### src/rtl/spi_apb_sequencer_pkg.sv
// Shared definitions for the SPI APB sequencer: controller register map,
// STATUS bit positions and the sequencing state encoding.
package spi_seq_pkg;

  // SPI controller register offsets (7-bit APB address space)
  localparam logic [6:0] ADDR_CTRL1  = 7'h00;
  localparam logic [6:0] ADDR_INTCLR = 7'h04;
  localparam logic [6:0] ADDR_RXDATA = 7'h08;
  localparam logic [6:0] ADDR_TXDATA = 7'h0C;
  localparam logic [6:0] ADDR_STATUS = 7'h24;
  localparam logic [6:0] ADDR_SSEL   = 7'h28;
  localparam logic [6:0] ADDR_TXLAST = 7'h2C;

  // STATUS.done: the controller has finished shifting the queued frames
  localparam int STATUS_DONE_BIT = 1;

  // Each transfer-issuing state names the APB transfer currently in flight
  typedef enum logic [3:0] {
    ST_INIT_CTRL,
    ST_INIT_SSEL,
    ST_IDLE,
    ST_SSEL_ON,
    ST_INT_CLR,
    ST_TX_WR,
    ST_POLL,
    ST_RX_RD,
    ST_SSEL_OFF,
    ST_RESP
  } seq_state_e;

endpackage

### src/rtl/spi_apb_sequencer_if.sv
// APB bus bundle between the sequencer (master) and the SPI controller (slave).
interface spi_apb_sequencer_if;
  logic [6:0] PADDR;
  logic       PSEL;
  logic       PENABLE;
  logic       PWRITE;
  logic [7:0] PWDATA;
  logic [7:0] PRDATA;
  logic       PREADY;
  logic       PSLVERR;

  modport master (
    output PADDR, PSEL, PENABLE, PWRITE, PWDATA,
    input  PRDATA, PREADY, PSLVERR
  );

  modport slave (
    input  PADDR, PSEL, PENABLE, PWRITE, PWDATA,
    output PRDATA, PREADY, PSLVERR
  );
endinterface

### src/rtl/spi_apb_sequencer_apb.sv
// Single-transfer APB master: SETUP then ACCESS held until PREADY.
// A start presented in the same cycle as done launches the next SETUP
// back-to-back; request fields are registered so they stay stable.
module apb_master_if (
  input  logic       clk,
  input  logic       rst_n,
  input  logic       start,
  input  logic [6:0] addr,
  input  logic       write,
  input  logic [7:0] wdata,
  output logic       done,
  output logic       idle,
  output logic [7:0] rdata,
  output logic       err,
  spi_apb_sequencer_if.master apb
);
  logic       psel_q, psel_d;
  logic       penable_q, penable_d;
  logic [6:0] paddr_q, paddr_d;
  logic       pwrite_q, pwrite_d;
  logic [7:0] pwdata_q, pwdata_d;

  assign done  = psel_q & penable_q & apb.PREADY;
  assign idle  = ~psel_q;
  assign rdata = apb.PRDATA;
  assign err   = done & apb.PSLVERR;

  assign apb.PSEL    = psel_q;
  assign apb.PENABLE = penable_q;
  assign apb.PADDR   = paddr_q;
  assign apb.PWRITE  = pwrite_q;
  assign apb.PWDATA  = pwdata_q;

  // Phase sequencing: start -> SETUP, SETUP -> ACCESS, ACCESS+PREADY -> idle
  always_comb begin
    psel_d    = psel_q;
    penable_d = penable_q;
    paddr_d   = paddr_q;
    pwrite_d  = pwrite_q;
    pwdata_d  = pwdata_q;
    if (start) begin
      psel_d    = 1'b1;
      penable_d = 1'b0;
      paddr_d   = addr;
      pwrite_d  = write;
      pwdata_d  = wdata;
    end else if (psel_q && !penable_q) begin
      penable_d = 1'b1;
    end else if (done) begin
      psel_d    = 1'b0;
      penable_d = 1'b0;
    end
  end

  // Bus registers
  always_ff @(posedge clk or negedge rst_n) begin
    if (!rst_n) begin
      psel_q    <= 1'b0;
      penable_q <= 1'b0;
      paddr_q   <= '0;
      pwrite_q  <= 1'b0;
      pwdata_q  <= '0;
    end else begin
      psel_q    <= psel_d;
      penable_q <= penable_d;
      paddr_q   <= paddr_d;
      pwrite_q  <= pwrite_d;
      pwdata_q  <= pwdata_d;
    end
  end
endmodule

### src/rtl/spi_apb_sequencer.sv
// Command-level SPI sequencer: turns one (ssel, word) request into the APB
// register sequence select / clear / load TX / poll / drain RX / deselect.
module spi_apb_sequencer
  import spi_seq_pkg::*;
#(
  parameter int         FRAME_SIZE = 4,
  parameter int         N_FRAMES   = 4,
  parameter logic [7:0] CTRL1_INIT = 8'h03,
  parameter int         TIMEOUT    = 1023,
  localparam int        W          = FRAME_SIZE * N_FRAMES
) (
  input  logic         PCLK,
  input  logic         PRESETN,
  input  logic         cmd_valid,
  output logic         cmd_ready,
  input  logic [7:0]   cmd_ssel,
  input  logic [W-1:0] cmd_data,
  output logic         rsp_valid,
  output logic [W-1:0] rsp_data,
  output logic         rsp_err,
  output logic         busy,
  spi_apb_sequencer_if.master apb
);
  localparam int FCW = (N_FRAMES > 1) ? $clog2(N_FRAMES) : 1;
  localparam int PCW = $clog2(TIMEOUT + 1);
  localparam logic [FCW-1:0] LAST_FRAME = FCW'(N_FRAMES - 1);
  localparam logic [PCW-1:0] POLL_LIMIT = PCW'(TIMEOUT);

  seq_state_e     state_q, state_d;
  logic [FCW-1:0] frame_q, frame_d;
  logic [PCW-1:0] poll_q, poll_d;
  logic [7:0]     ssel_q, ssel_d;
  logic [W-1:0]   tx_q, tx_d;
  logic [W-1:0]   rx_q, rx_d;
  logic [W-1:0]   rsp_data_q, rsp_data_d;
  logic           err_q, err_d;

  logic       xfer_start, xfer_done, xfer_idle, xfer_err, xfer_write;
  logic [6:0] xfer_addr;
  logic [7:0] xfer_wdata, xfer_rdata;
  logic       in_cmd;

  // Command phase: PSLVERR here is reported; during init it is ignored
  assign in_cmd = state_q inside {ST_SSEL_ON, ST_INT_CLR, ST_TX_WR, ST_POLL,
                                  ST_RX_RD, ST_SSEL_OFF};

  apb_master_if u_apb (
    .clk   (PCLK),
    .rst_n (PRESETN),
    .start (xfer_start),
    .addr  (xfer_addr),
    .write (xfer_write),
    .wdata (xfer_wdata),
    .done  (xfer_done),
    .idle  (xfer_idle),
    .rdata (xfer_rdata),
    .err   (xfer_err),
    .apb   (apb)
  );

  // State register and datapath registers
  always_ff @(posedge PCLK or negedge PRESETN) begin
    if (!PRESETN) begin
      state_q    <= ST_INIT_CTRL;
      frame_q    <= '0;
      poll_q     <= '0;
      ssel_q     <= '0;
      tx_q       <= '0;
      rx_q       <= '0;
      rsp_data_q <= '0;
      err_q      <= 1'b0;
    end else begin
      state_q    <= state_d;
      frame_q    <= frame_d;
      poll_q     <= poll_d;
      ssel_q     <= ssel_d;
      tx_q       <= tx_d;
      rx_q       <= rx_d;
      rsp_data_q <= rsp_data_d;
      err_q      <= err_d;
    end
  end

  // Next state: advance when the in-flight transfer completes
  always_comb begin
    state_d    = state_q;
    frame_d    = frame_q;
    poll_d     = poll_q;
    ssel_d     = ssel_q;
    tx_d       = tx_q;
    rx_d       = rx_q;
    rsp_data_d = rsp_data_q;
    err_d      = err_q;
    case (state_q)
      ST_INIT_CTRL: if (xfer_done) state_d = ST_INIT_SSEL;
      ST_INIT_SSEL: if (xfer_done) state_d = ST_IDLE;
      ST_IDLE: if (cmd_valid) begin
        state_d = ST_SSEL_ON;
        ssel_d  = cmd_ssel;
        tx_d    = cmd_data;
        rx_d    = '0;
        err_d   = 1'b0;
        poll_d  = '0;
        frame_d = '0;
      end
      ST_SSEL_ON: if (xfer_done) state_d = ST_INT_CLR;
      ST_INT_CLR: if (xfer_done) state_d = ST_TX_WR;
      ST_TX_WR: if (xfer_done) begin
        // The next frame to send is always the MS frame of tx
        tx_d = tx_q << FRAME_SIZE;
        if (frame_q == LAST_FRAME) begin
          frame_d = '0;
          state_d = ST_POLL;
        end else begin
          frame_d = frame_q + 1'b1;
        end
      end
      ST_POLL: if (xfer_done) begin
        if (xfer_rdata[STATUS_DONE_BIT]) begin
          state_d = ST_RX_RD;
        end else begin
          poll_d = poll_q + 1'b1;
          if (poll_d == POLL_LIMIT) begin
            err_d   = 1'b1;
            rx_d    = '0;
            state_d = ST_SSEL_OFF;
          end
        end
      end
      ST_RX_RD: if (xfer_done) begin
        rx_d = {rx_q[W-FRAME_SIZE-1:0], xfer_rdata[FRAME_SIZE-1:0]};
        if (frame_q == LAST_FRAME) begin
          frame_d = '0;
          state_d = ST_SSEL_OFF;
        end else begin
          frame_d = frame_q + 1'b1;
        end
      end
      ST_SSEL_OFF: if (xfer_done) begin
        rsp_data_d = rx_q;
        state_d    = ST_RESP;
      end
      ST_RESP: state_d = ST_IDLE;
      default: state_d = ST_INIT_CTRL;
    endcase
    if (in_cmd && xfer_err) err_d = 1'b1;
  end

  // Outputs: launch the transfer of the state being entered, plus status flags
  always_comb begin
    xfer_addr  = ADDR_CTRL1;
    xfer_write = 1'b1;
    xfer_wdata = 8'h00;
    case (state_d)
      ST_INIT_CTRL: xfer_wdata = CTRL1_INIT;
      ST_INIT_SSEL: xfer_addr  = ADDR_SSEL;
      ST_SSEL_ON: begin
        xfer_addr  = ADDR_SSEL;
        xfer_wdata = ssel_d;
      end
      ST_INT_CLR: begin
        xfer_addr  = ADDR_INTCLR;
        xfer_wdata = 8'hFF;
      end
      ST_TX_WR: begin
        xfer_addr  = (frame_d == LAST_FRAME) ? ADDR_TXLAST : ADDR_TXDATA;
        xfer_wdata = 8'(tx_d[W-1 -: FRAME_SIZE]);
      end
      ST_POLL: begin
        xfer_addr  = ADDR_STATUS;
        xfer_write = 1'b0;
      end
      ST_RX_RD: begin
        xfer_addr  = ADDR_RXDATA;
        xfer_write = 1'b0;
      end
      ST_SSEL_OFF: xfer_addr = ADDR_SSEL;
      default: ;
    endcase
    xfer_start = !(state_d inside {ST_IDLE, ST_RESP}) && (xfer_idle || xfer_done);
    cmd_ready  = (state_q == ST_IDLE);
    busy       = in_cmd;
    rsp_valid  = (state_q == ST_RESP);
    rsp_err    = (state_q == ST_RESP) && err_q;
    rsp_data   = rsp_data_q;
  end
endmodule

### src/flat_wrapper.sv
// flat-port wrapper written by rule: the top's interface ports become plain ports
module spi_apb_sequencer_flat import spi_seq_pkg::*;
#(
  parameter int         FRAME_SIZE = 4,
  parameter int         N_FRAMES   = 4,
  parameter logic [7:0] CTRL1_INIT = 8'h03,
  parameter int         TIMEOUT    = 1023,
  localparam int        W          = FRAME_SIZE * N_FRAMES
)
  (PCLK, PRESETN, cmd_valid, cmd_ready, cmd_ssel, cmd_data, rsp_valid, rsp_data, rsp_err, busy, apb_PADDR, apb_PSEL, apb_PENABLE, apb_PWRITE, apb_PWDATA, apb_PRDATA, apb_PREADY, apb_PSLVERR);
  spi_apb_sequencer_if apb_i ();
  input  logic PCLK;
  input  logic PRESETN;
  input  logic cmd_valid;
  output logic cmd_ready;
  input  logic [7:0] cmd_ssel;
  input  logic [W-1:0] cmd_data;
  output logic rsp_valid;
  output logic [W-1:0] rsp_data;
  output logic rsp_err;
  output logic busy;
  output wire logic [$bits(apb_i.PADDR)-1:0] apb_PADDR;
  output wire logic [$bits(apb_i.PSEL)-1:0] apb_PSEL;
  output wire logic [$bits(apb_i.PENABLE)-1:0] apb_PENABLE;
  output wire logic [$bits(apb_i.PWRITE)-1:0] apb_PWRITE;
  output wire logic [$bits(apb_i.PWDATA)-1:0] apb_PWDATA;
  input wire logic [$bits(apb_i.PRDATA)-1:0] apb_PRDATA;
  input wire logic [$bits(apb_i.PREADY)-1:0] apb_PREADY;
  input wire logic [$bits(apb_i.PSLVERR)-1:0] apb_PSLVERR;
  assign apb_PADDR = apb_i.PADDR;
  assign apb_PSEL = apb_i.PSEL;
  assign apb_PENABLE = apb_i.PENABLE;
  assign apb_PWRITE = apb_i.PWRITE;
  assign apb_PWDATA = apb_i.PWDATA;
  assign apb_i.PRDATA = apb_PRDATA;
  assign apb_i.PREADY = apb_PREADY;
  assign apb_i.PSLVERR = apb_PSLVERR;
  spi_apb_sequencer #(.FRAME_SIZE(FRAME_SIZE), .N_FRAMES(N_FRAMES), .CTRL1_INIT(CTRL1_INIT), .TIMEOUT(TIMEOUT)) u_core (.PCLK(PCLK), .PRESETN(PRESETN), .cmd_valid(cmd_valid), .cmd_ready(cmd_ready), .cmd_ssel(cmd_ssel), .cmd_data(cmd_data), .rsp_valid(rsp_valid), .rsp_data(rsp_data), .rsp_err(rsp_err), .busy(busy), .apb(apb_i));
endmodule
### config.mk
export PLATFORM = asap7
export DESIGN_NAME = spi_apb_sequencer_flat
export DESIGN_NICKNAME = d
export VERILOG_FILES = /design/src/rtl/spi_apb_sequencer_pkg.sv /design/src/rtl/spi_apb_sequencer_if.sv /design/src/rtl/spi_apb_sequencer_apb.sv /design/src/rtl/spi_apb_sequencer.sv /design/src/flat_wrapper.sv
export SDC_FILE = /design/constraint.sdc
export NUM_CORES = 1
export LEC_CHECK = 0
export ABC_AREA = 0
export BUFFER_PORTS_ARGS = -buffer_cell BUFx2_ASAP7_75t_R
export CAP_MARGIN = 25
export CORE_MARGIN = 1
export CORE_UTILIZATION = 40
export CORNER = TC
export CTS_CLUSTER_SIZE = 40
export DETAILED_ROUTE_END_ITERATION = 10
export MAX_ROUTING_LAYER = M5
export SETUP_SLACK_MARGIN = 10.0
export SLEW_MARGIN = 40
export SYNTH_ARGS = -nofsm -noshare
export SYNTH_HDL_FRONTEND = slang
export SYNTH_SLANG_ARGS = --single-unit
### constraint.sdc
# times in ps, capacitances in fF
create_clock -name PCLK -period 700 [get_ports PCLK]
set_input_delay 105 -clock PCLK [delete_from_list [all_inputs] [get_ports PCLK]]
set_output_delay 105 -clock PCLK [all_outputs]
set_load 0.5 [all_outputs]
==> impl_metrics.py, run 1 <==
metrics = {
    "clock_network": {
        "numCtsBuffers": 9,
        "cts.repair.resized": 0,
        "hold_buffers": 0,
        "cts_setup_buffers": 0,
        "cts_tree": "done",
        "cts_buffer_depth": 2,
        "clock_latency_ps": 66,
        "root_buffer": "BUFx4",
        "clkTransAtPathRegs_ps": 28,
        "cts.sinks": 87,
        "htree_levels": 3,
    },
    "synth": {
        "yosysWarnings": 1,
        "netlist_top_cells_count": "DFFASRHQNx1, INVx1, OA21x2, NAND2x1, OR3x1",
        "synth_area_per_cell_um2": 0.144,
        "synth-seq-cells": 87,
        "synth_top_area_cell": "DFFASRHQNx1",
        "netlist_area_um2": 66.9,
        "ys_types": 34,
        "synthTopCellsByArea": "DFFASRHQNx1, OA21x2, NAND2x1",
        "synth_ff_type": "DFFASRHQNx1",
        "synthCells": 463,
        "synth_top_area_share_pct": 49.3,
        "ys_seq_area_share_pct": 49.3,
        "async_flop_share_pct": 100,
        "synth_most_common_cell": "DFFASRHQNx1",
    },
    "flow_run": {
        "max_cap_violations": 0,
    },
    "route": {
        "m4RoutedLength_um": 85,
        "viasPerCell": 6.57,
        "m3_length_um": 611,
        "wl_per_cell_um": 1.82,
        "vias": 4578,
        "drt_pre_antenna_iters": 4,
        "wl_m2_um": 520,
        "wl_mm": 1.27,
        "drc": 0,
        "drt_iter0_drc": 173,
        "postRouteAntennaNets": 0,
    },
    "timing": {
        "tns_ps": 0,
        "rsz0062_at_grt": "false",
        "slew_headroom_pct": 44.6,
        "timing.final.crit_share_pct": 65.3,
        "finalMaxSlewViolations": 0,
        "fmaxAchievable_mhz": 2190,
        "tightest_slew_ps": 177,
        "fin_skew_ps": 4.85,
        "period_needed_ps": 457,
        "finalSetupViolCount": 0,
        "finalHoldViolations": 0,
    },
    "setup_path": {
        "crit_start": "u_core.state_q[0]",
        "crit_end": "u_core.u_apb.apb.PENABLE",
        "path_class": "reg2reg",
        "start_kind": "flop",
        "worstPathCellList": "INVx1, AND2x2, AO22x1, AOI221x1, AO32x2, OA211x2, AO21x1",
        "rr_worst_depth": 7,
        "r2r-end": "u_core.u_apb.apb.PENABLE",
        "cp_max_fo": 26,
        "worst_path_largest_cell_delay_ps": 100,
        "r2r-start": "u_core.state_q[0]",
        "crit_arrival_ps": 517,
        "worstPathRequired_ps": 760,
        "r2r_slack_ps": 243,
        "worstSetupEndpointType": "flop",
        "slowest_stage": "AO32x2",
    },
    "place": {
        "place_congestion": 0.587,
        "dpl-instance-area_um2": 75.7,
        "dpl.cell_count": 677,
        "dp_hpwl_um": 907,
        "port_buffers": 66,
    },
    "grt": {
        "grt_pass1_vias": 4329,
        "grt_usage_pct": 9.29,
        "grt_pass1_wl_mm": 2.08,
        "grt_max_degree": 48,
        "gr-total-overflow": 0,
    },
    "floorplanning": {
        "die_area_um2": 223,
        "die_height_um": 14.9,
        "row_count": 47,
        "core_um2": 163,
        "dieWidth_um": 14.9,
        "io_pins": 75,
        "start_util_pct": 41.0,
    },
    "final_layout": {
        "area_growth_pct": 16.4,
        "fillCellCount": 883,
        "antennaDiodeCount": 0,
        "num-nets-final": 635,
        "final_area_um2": 77.9,
        "layout.cells.non_filler": 697,
        "drive_gt1_share_pct": 28.9,
    },
    "power": {
        "ir_drop_uv": 1910,
        "p_per_area_nw_per_um2": 8340,
        "p_leak_uw": 0.0508,
    },
    "hold_path": {
        "hold_class": "in2async",
    },
    "outcome": {
        "outcome": "complete, no violations",
    },
}
stage by stage:
stage	util, %	power [uW]	hold slack (ps)	setup slack (ps)
final	47.7	649	52.3	243
after global routing	47.7	678	49.5	227
after CTS	47.4	651	52.5	244
after detailed placement	46.4	565	58.5	208
after global placement	46.2	562	57.2	163
after floorplan	-	534	56.7	325
cell type report:
type / count / area [um^2] / area share, %
clock buffers: 10 / 1.12 / 1.44
flip-flops and latches: 87 / 33.0 / 42.4
clock inverters: 6 / 0.525 / 0.674
tie cells: 91 / 3.98 / 5.11
inverters: 62 / 2.80 / 3.60
repair buffers: 73 / 5.73 / 7.36
well taps: 94 / 2.74 / 3.52
multi-input cells: 274 / 28.0 / 35.9
cells by family after synthesis:
kind of cell    after synthesis  synth area share [%]
simple gates                143                  19.4
compound gates              128                  21.7
buf+inv                     100                  8.76
flops                        87                  49.3
xor+xnor                      3                 0.719
other cells                   2                 0.131
layer usage:
layer	track usage, %	up-vias	share of wire (%)
M7	-	-	0
M6	-	0	0
M5	2.85	0	3.9
M4	1.84	55	6.7
M3	13.6	214	48
M2	16.8	2561	41
M1	-	1748	-
worst min-delay path by stage:
stage | startpoint | endpoint | slack, ps | cells after the start
finish | PRESETN | u_core.rsp_data[11] | 52 | 1
floorplan | u_core.tx_q[2] | u_core.tx_q[6] | 57 | 1
detailed placement | u_core.tx_q[2] | u_core.tx_q[6] | 58 | 1
global route | cmd_data[6] | u_core.tx_q[6] | 49 | 3
CTS | cmd_data[6] | u_core.tx_q[6] | 52 | 3
global placement | u_core.tx_q[2] | u_core.tx_q[6] | 57 | 1
report_power, final:
| group | total [uW] | internal (uW) | switching [uW] | leakage, uW |
|---|---|---|---|---|
| sequential | 283 | 225 | 57.9 | 0.0150 |
| clock | 87.1 | 33.4 | 53.6 | 0.00200 |
| combinational | 279 | 144 | 135 | 0.0339 |
| total | 649 | 403 | 246 | 0.0508 |
cells in the final DEF, fill, tap and decap left out, types with 5 or more instances in the layout:
cell type     n
DFFASRHQNx1  87
TIEHIx1      87
BUFx2        65
INVx1        56
OA21x2       45
NAND2x1      36
OR3x1        29
NOR2x1       25
OAI21x1      21
AO21x1       19
AND2x2       14
AND3x1       14
AO221x1      13
AO32x1       13
BUFx4         9
OR4x1         8
INVx2         6
AND4x1        6
OA211x2       6
OR2x2         5
registers in the layout, indices dropped and copies added (netlist names):
name,flops
u_core.state_q,4
u_core.u_apb.apb.PSEL,1
u_core.u_apb.apb.PWRITE,1
u_core.rsp_data,16
u_core.frame_q,2
u_core.u_apb.apb.PWDATA,8
u_core.err_q,1
u_core.poll_q,10
u_core.u_apb.apb.PENABLE,1
u_core.ssel_q,8
u_core.tx_q,16
u_core.rx_q,16
u_core.u_apb.apb.PADDR,3
critical path, delay by kind of cell (launching register included):
family | cells | cell delay [ps]
AND/OR/NAND/NOR | 1 | 31
buffers and inverters | 1 | 45
flip-flops | 1 | 100
AO/OA/AOI/OAI | 5 | 273
Power figures use the tool's default switching activity.
==> run 2: changes to the inputs <==
==> constraint.sdc (replaced) <==
# times in ps, capacitances in fF
create_clock -name PCLK -period 380 [get_ports PCLK]
set_input_delay 57 -clock PCLK [delete_from_list [all_inputs] [get_ports PCLK]]
set_output_delay 57 -clock PCLK [all_outputs]
set_load 0.5 [all_outputs]
==> run 2 against run 1 <==
Highest routed layer unchanged. Total power grew 94%. Clock skew shrank 0.77 ps. Global-route usage grew 0.16 points. Largest power group is now combinational logic. Critical endpoint is now u_core.u_apb.apb.PWDATA[6]. Cell area grew 3.3%. Via count grew 2.5%. Routed wire length grew 0.71%. Cell count grew 3.7%. Die area is the same. Fmax grew 26%. Flip-flop and latch count is the same. Sequential power grew 77%. First-iteration DRC count shrank 39%.
==> impl_metrics.py, run 2 (same netlist as run 1, synthesis figures left out) <==
metrics = {
    "setup_path": {
        "r2r-start": "u_core.poll_q[3]",
        "r2r-end": "u_core.u_apb.apb.PWDATA[6]",
        "rr_worst_depth": 7,
        "cp_max_fo": 5,
        "worstSetupEndpointType": "flop",
        "r2r_slack_ps": 17,
        "worstPathRequired_ps": 428,
        "crit_arrival_ps": 411,
        "path_class": "reg2reg",
        "start_kind": "flop",
    },
    "route": {
        "viasPerCell": 6.49,
        "wl_per_cell_um": 1.76,
        "drt_pre_antenna_iters": 4,
        "m4RoutedLength_um": 84,
        "vias": 4693,
        "drt_iter0_drc": 105,
        "m3_length_um": 623,
        "postRouteAntennaNets": 0,
        "drc": 0,
        "wl_m2_um": 511,
        "highest_layer": "M5",
        "wl_mm": 1.28,
    },
    "place": {
        "place_congestion": 0.618,
        "port_buffers": 66,
        "dpl.cell_count": 700,
        "dp_hpwl_um": 948,
    },
    "grt": {
        "grt_pass1_vias": 4527,
        "gr-total-overflow": 0,
        "grt_pass1_wl_mm": 2.13,
        "grt_max_degree": 45,
        "grt_usage_pct": 9.44,
    },
    "floorplanning": {
        "die_height_um": 14.9,
        "core_um2": 163,
        "dieWidth_um": 14.9,
        "die_area_um2": 223,
        "io_pins": 75,
        "row_count": 47,
        "start_util_pct": 41.0,
    },
    "clock_network": {
        "clock_latency_ps": 64,
        "hold_buffers": 0,
        "root_buffer": "BUFx4",
        "cts_tree": "done",
        "cts.sinks": 87,
        "clkTransAtPathRegs_ps": 26,
        "numCtsBuffers": 9,
        "cts_buffer_depth": 2,
        "htree_levels": 3,
    },
    "power": {
        "ir_drop_uv": 3520,
        "p_leak_uw": 0.0551,
        "p_per_area_nw_per_um2": 15700,
    },
    "timing": {
        "fin_skew_ps": 4.08,
        "tightest_slew_ps": 147,
        "timing.final.crit_share_pct": 95.5,
        "finalMaxSlewViolations": 0,
        "rsz0062_at_grt": "false",
        "fmaxAchievable_mhz": 2760,
        "finalHoldViolations": 0,
        "tns_ps": 0,
        "slew_headroom_pct": 54.1,
        "finalSetupViolCount": 0,
        "period_needed_ps": 363,
    },
    "flow_run": {
        "max_cap_violations": 0,
    },
    "hold_path": {
        "hold_class": "in2async",
    },
    "final_layout": {
        "num-nets-final": 661,
        "drive_gt1_share_pct": 31.8,
        "final_cell_mix": "DFFASRHQNx1, TIEHIx1, BUFx2",
        "antennaDiodeCount": 0,
        "fillCellCount": 899,
        "area_growth_pct": 20.3,
        "layout.cells.non_filler": 723,
    },
    "outcome": {
        "outcome": "complete, no violations",
    },
}
==> run 2: through the flow <==
| stage | utilization (%) | power (uW) | setup WS, ps | hold WS (ps) | area, um^2 |
|---|---|---|---|---|---|
| final | 49.3 | 1260 | 17.0 | 3.83 | 80.5 |
| after global routing | 49.3 | 1320 | 8.68 | 2.39 | 80.5 |
| after CTS | 48.9 | 1260 | 12.2 | 7.39 | 79.8 |
| after detailed placement | 47.7 | 1080 | 5.35 | 58.3 | 77.7 |
| after global placement | 47.7 | 1070 | 7.54 | 57.3 | 77.7 |
| after floorplan | - | 984 | 14.4 | 35.8 | 70.8 |
==> run 2: worst max-delay path: stages (launching register included) <==
cell and delay, ps:
DFFASRHQNx1 68, OR4x1 51, OR5x1 61, OA21x2 35, OR4x1 51, INVx1 29
AO32x1 29, OA21x2 21
==> run 2: worst max-delay path by stage <==
| stage | startpoint | endpoint | slack (ps) |
|---|---|---|---|
| 2_1_floorplan | u_core.poll_q[4] | u_core.rx_q[4] | 14 |
| 3_3_place_gp | u_core.poll_q[1] | u_core.rx_q[6] | 8 |
| 3_5_place_dp | u_core.poll_q[1] | u_core.rx_q[15] | 5 |
| 4_1_cts | u_core.state_q[2] | u_core.u_apb.apb.PWDATA[1] | 12 |
| 5_1_grt | u_core.poll_q[3] | u_core.u_apb.apb.PWDATA[1] | 9 |
| 6_report | u_core.poll_q[3] | u_core.u_apb.apb.PWDATA[6] | 17 |
==> run 2: layer usage <==
layer	vias to the layer above	GRT usage [%]
M7	-	-
M6	0	-
M5	0	3.03
M4	60	1.84
M3	220	14.3
M2	2613	16.5
M1	1800	-
==> run 2: timing repair <==
item,4_1_cts,5_1_grt
cloned,0,0
setup endpoints to repair,15,24
setup buffers,1,6
pin swaps,0,1
resized for setup,0,2
==> run 2: power by group <==
part           switching [uW]  internal (uW)  leakage [uW]
logic                     280            300        0.0376
clock network            87.6           94.4       0.00255
registers                85.7            415        0.0150
==> run 2: cell type report <==
type | instances | area [um^2] | area share, %
clock buffer | 15 | 1.92 | 2.39
multi-input combinational | 274 | 28.0 | 34.8
tie | 91 | 3.98 | 4.95
clock inverter | 1 | 0.0729 | 0.0906
tap | 94 | 2.74 | 3.41
sequential | 87 | 33.0 | 41.0
inverter | 62 | 2.80 | 3.48
timing repair buffer | 99 | 7.98 | 9.91
==> run 3: changes to the inputs <==
--- a/config.mk
+++ b/config.mk
@@ -8,10 +8,10 @@
 export ABC_AREA = 0
 export BUFFER_PORTS_ARGS = -buffer_cell BUFx2_ASAP7_75t_R
 export CAP_MARGIN = 25
-export CORE_MARGIN = 1
+export CORE_MARGIN = 1.5
 export CORE_UTILIZATION = 40
 export CORNER = TC
-export CTS_CLUSTER_SIZE = 40
+export CTS_CLUSTER_SIZE = 12
 export DETAILED_ROUTE_END_ITERATION = 10
 export MAX_ROUTING_LAYER = M5
 export SETUP_SLACK_MARGIN = 10.0
==> constraint.sdc (replaced) <==
# times in ps, capacitances in fF
create_clock -name PCLK -period 380 [get_ports PCLK]
set_input_delay 38 -clock PCLK [delete_from_list [all_inputs] [get_ports PCLK]]
set_output_delay 38 -clock PCLK [all_outputs]
set_load 0.5 [all_outputs]
==> run 3 against run 2 <==
Total power is 1.2% lower. Worst setup slack worse by 2.4 ps. Non-clock buffer count is 30 higher. Cell count is 4.1% higher. Clock skew is 0.55 ps higher. Fmax is 0.66% lower. Combinational power is 1% higher. Critical path depth stayed put. Clock power is 12% lower. Hold slack better by 3.2 ps. Core utilization is 1.2 points higher. Routed wire length is 6.5% higher. Critical path type unchanged. Largest cell class unchanged.
==> impl_metrics.py, run 3 (same netlist as run 1, synthesis figures left out) <==
metrics = {
    "timing": {
        "fin_ws_ps": 14.6,
        "rsz0062_at_grt": "true",
        "timing.final.crit_share_pct": 96.1,
        "finalHoldViolations": 0,
        "fin_skew_ps": 4.63,
        "finalSetupViolCount": 0,
        "tns_ps": 0,
        "fmaxAchievable_mhz": 2740,
        "finalMaxSlewViolations": 0,
        "period_needed_ps": 365,
        "tightest_slew_ps": 89.4,
        "holdWs_ps": 7.06,
        "slew_headroom_pct": 72.1,
    },
    "floorplanning": {
        "die_height_um": 15.9,
        "core_um2": 164,
        "row_count": 47,
        "io_pins": 75,
        "die_area_um2": 254,
        "start_util_pct": 40.8,
        "dieWidth_um": 15.9,
    },
    "route": {
        "wl_per_cell_um": 1.80,
        "viasPerCell": 6.48,
        "wl_mm": 1.36,
        "postRouteAntennaNets": 0,
        "vias": 4881,
        "drt_iter0_drc": 173,
        "drt_pre_antenna_iters": 4,
        "drc": 0,
    },
    "final_layout": {
        "final_cell_mix": "BUFx2, DFFASRHQNx1, TIEHIx1",
        "multi_input_area_um2": 28.0,
        "area_growth_pct": 23.6,
        "fillCellCount": 895,
        "antennaDiodeCount": 0,
        "final_common_cell": "BUFx2",
        "ff_latch_area_um2": 33.0,
        "num-nets-final": 691,
        "drive_gt1_share_pct": 34.7,
        "fin_util_pct": 50.5,
        "final_area_um2": 82.7,
    },
    "setup_path": {
        "r2r_slack_ps": 15,
        "rr_worst_depth": 7,
        "worstPathRequired_ps": 429,
        "path_class": "reg2reg",
        "start_kind": "flop",
        "r2r-end": "u_core.u_apb.apb.PWDATA[1]",
        "r2r-start": "u_core.poll_q[3]",
        "cp_max_fo": 4,
        "crit_arrival_ps": 414,
        "worstSetupEndpointType": "flop",
    },
    "hold_path": {
        "worst_hold_path.num_cells": 3,
        "hold_class": "in2reg",
        "min_to": "u_core.rx_q[1]",
        "hold_path.startpoint": "apb_PRDATA[1]",
    },
    "clock_network": {
        "htree_levels": 3,
        "cts_buffer_depth": 2,
        "clock_latency_ps": 66,
        "cts.repair.resized": 0,
        "numCtsBuffers": 9,
        "clkTransAtPathRegs_ps": 28,
        "cts_tree": "done",
        "cts.sinks": 87,
        "root_buffer": "BUFx4",
    },
    "flow_run": {
        "max_cap_violations": 0,
    },
    "grt": {
        "grt_pass1_vias": 4561,
        "grt_max_degree": 59,
        "grt_pass1_wl_mm": 2.18,
        "gr-total-overflow": 0,
        "grt_usage_pct": 8.63,
    },
    "place": {
        "place_congestion": 0.586,
        "dp_hpwl_um": 987,
        "dpl-instance-area_um2": 77.8,
        "port_buffers": 66,
        "dp_slack_ps": 11.4,
    },
    "power": {
        "p_leak_uw": 0.0571,
        "p_per_area_nw_per_um2": 15100,
        "ir_drop_uv": 3410,
    },
    "outcome": {
        "outcome": "complete, no violations",
    },
}
run 3: critical path, cell delays in order, from the launching register on:
cell         delay (ps)
DFFASRHQNx1          70
OR4x1                51
OR5x1                62
OA21x2               36
OR4x1                50
NOR2x1               23
AO221x1              32
OA21x2               21
run 3: layer usage:
| layer | vias up | global-route usage [%] | part of all wire, % | routed length (um) |
|---|---|---|---|---|
| M7 | - | - | 0 | 0 |
| M6 | 0 | - | 0 | 0 |
| M5 | 0 | 2.21 | 4.1 | 56 |
| M4 | 59 | 1.93 | 7.1 | 97 |
| M3 | 222 | 12.9 | 49 | 660 |
| M2 | 2740 | 15.4 | 40 | 544 |
| M1 | 1860 | - | - | - |
run 3: area by class of cell:
cell class                      instances  share of cell area (%)
Clock buffer                           10                    1.32
Tie cell                               91                    4.81
Multi-Input combinational cell        274                    33.8
Sequential cell                        87                    39.9
Timing Repair Buffer                  129                    12.8
Clock inverter                          6                   0.652
Tap cell                               94                    3.31
Inverter                               62                    3.39
run 3: stage by stage:
step | instances | power (uW)
final | 753 | 1250
after global placement | 700 | 1070
after detailed placement | 700 | 1080
after global routing | 753 | 1300
after floorplan | 552 | 984
after CTS | 742 | 1240
run 3: worst max-delay path by stage:
stage                     startpoint                         end  slack (ps)  cells past startpoint
detailed placement  u_core.poll_q[3]             u_core.rx_q[13]          11                      7
floorplan           u_core.poll_q[4]              u_core.rx_q[4]          14                      8
global route        u_core.poll_q[3]  u_core.u_apb.apb.PWDATA[2]           8                      7
CTS                 u_core.poll_q[3]              u_core.rx_q[4]          13                      7
finish              u_core.poll_q[3]  u_core.u_apb.apb.PWDATA[1]          15                      7
global placement    u_core.poll_q[3]             u_core.rx_q[11]          16                      7
run 3: repair_timing:
action	4_1_cts	5_1_grt
endpoints found under the setup margin	0	21
setup buffers	0	5
endpoints found under the hold margin	42	13
hold buffers	26	4
run 3: report_power, final:
group	internal, uW	switching [uW]	total, uW
clock	59.8	99.9	160
sequential	414	85.6	500
combinational	306	282	588
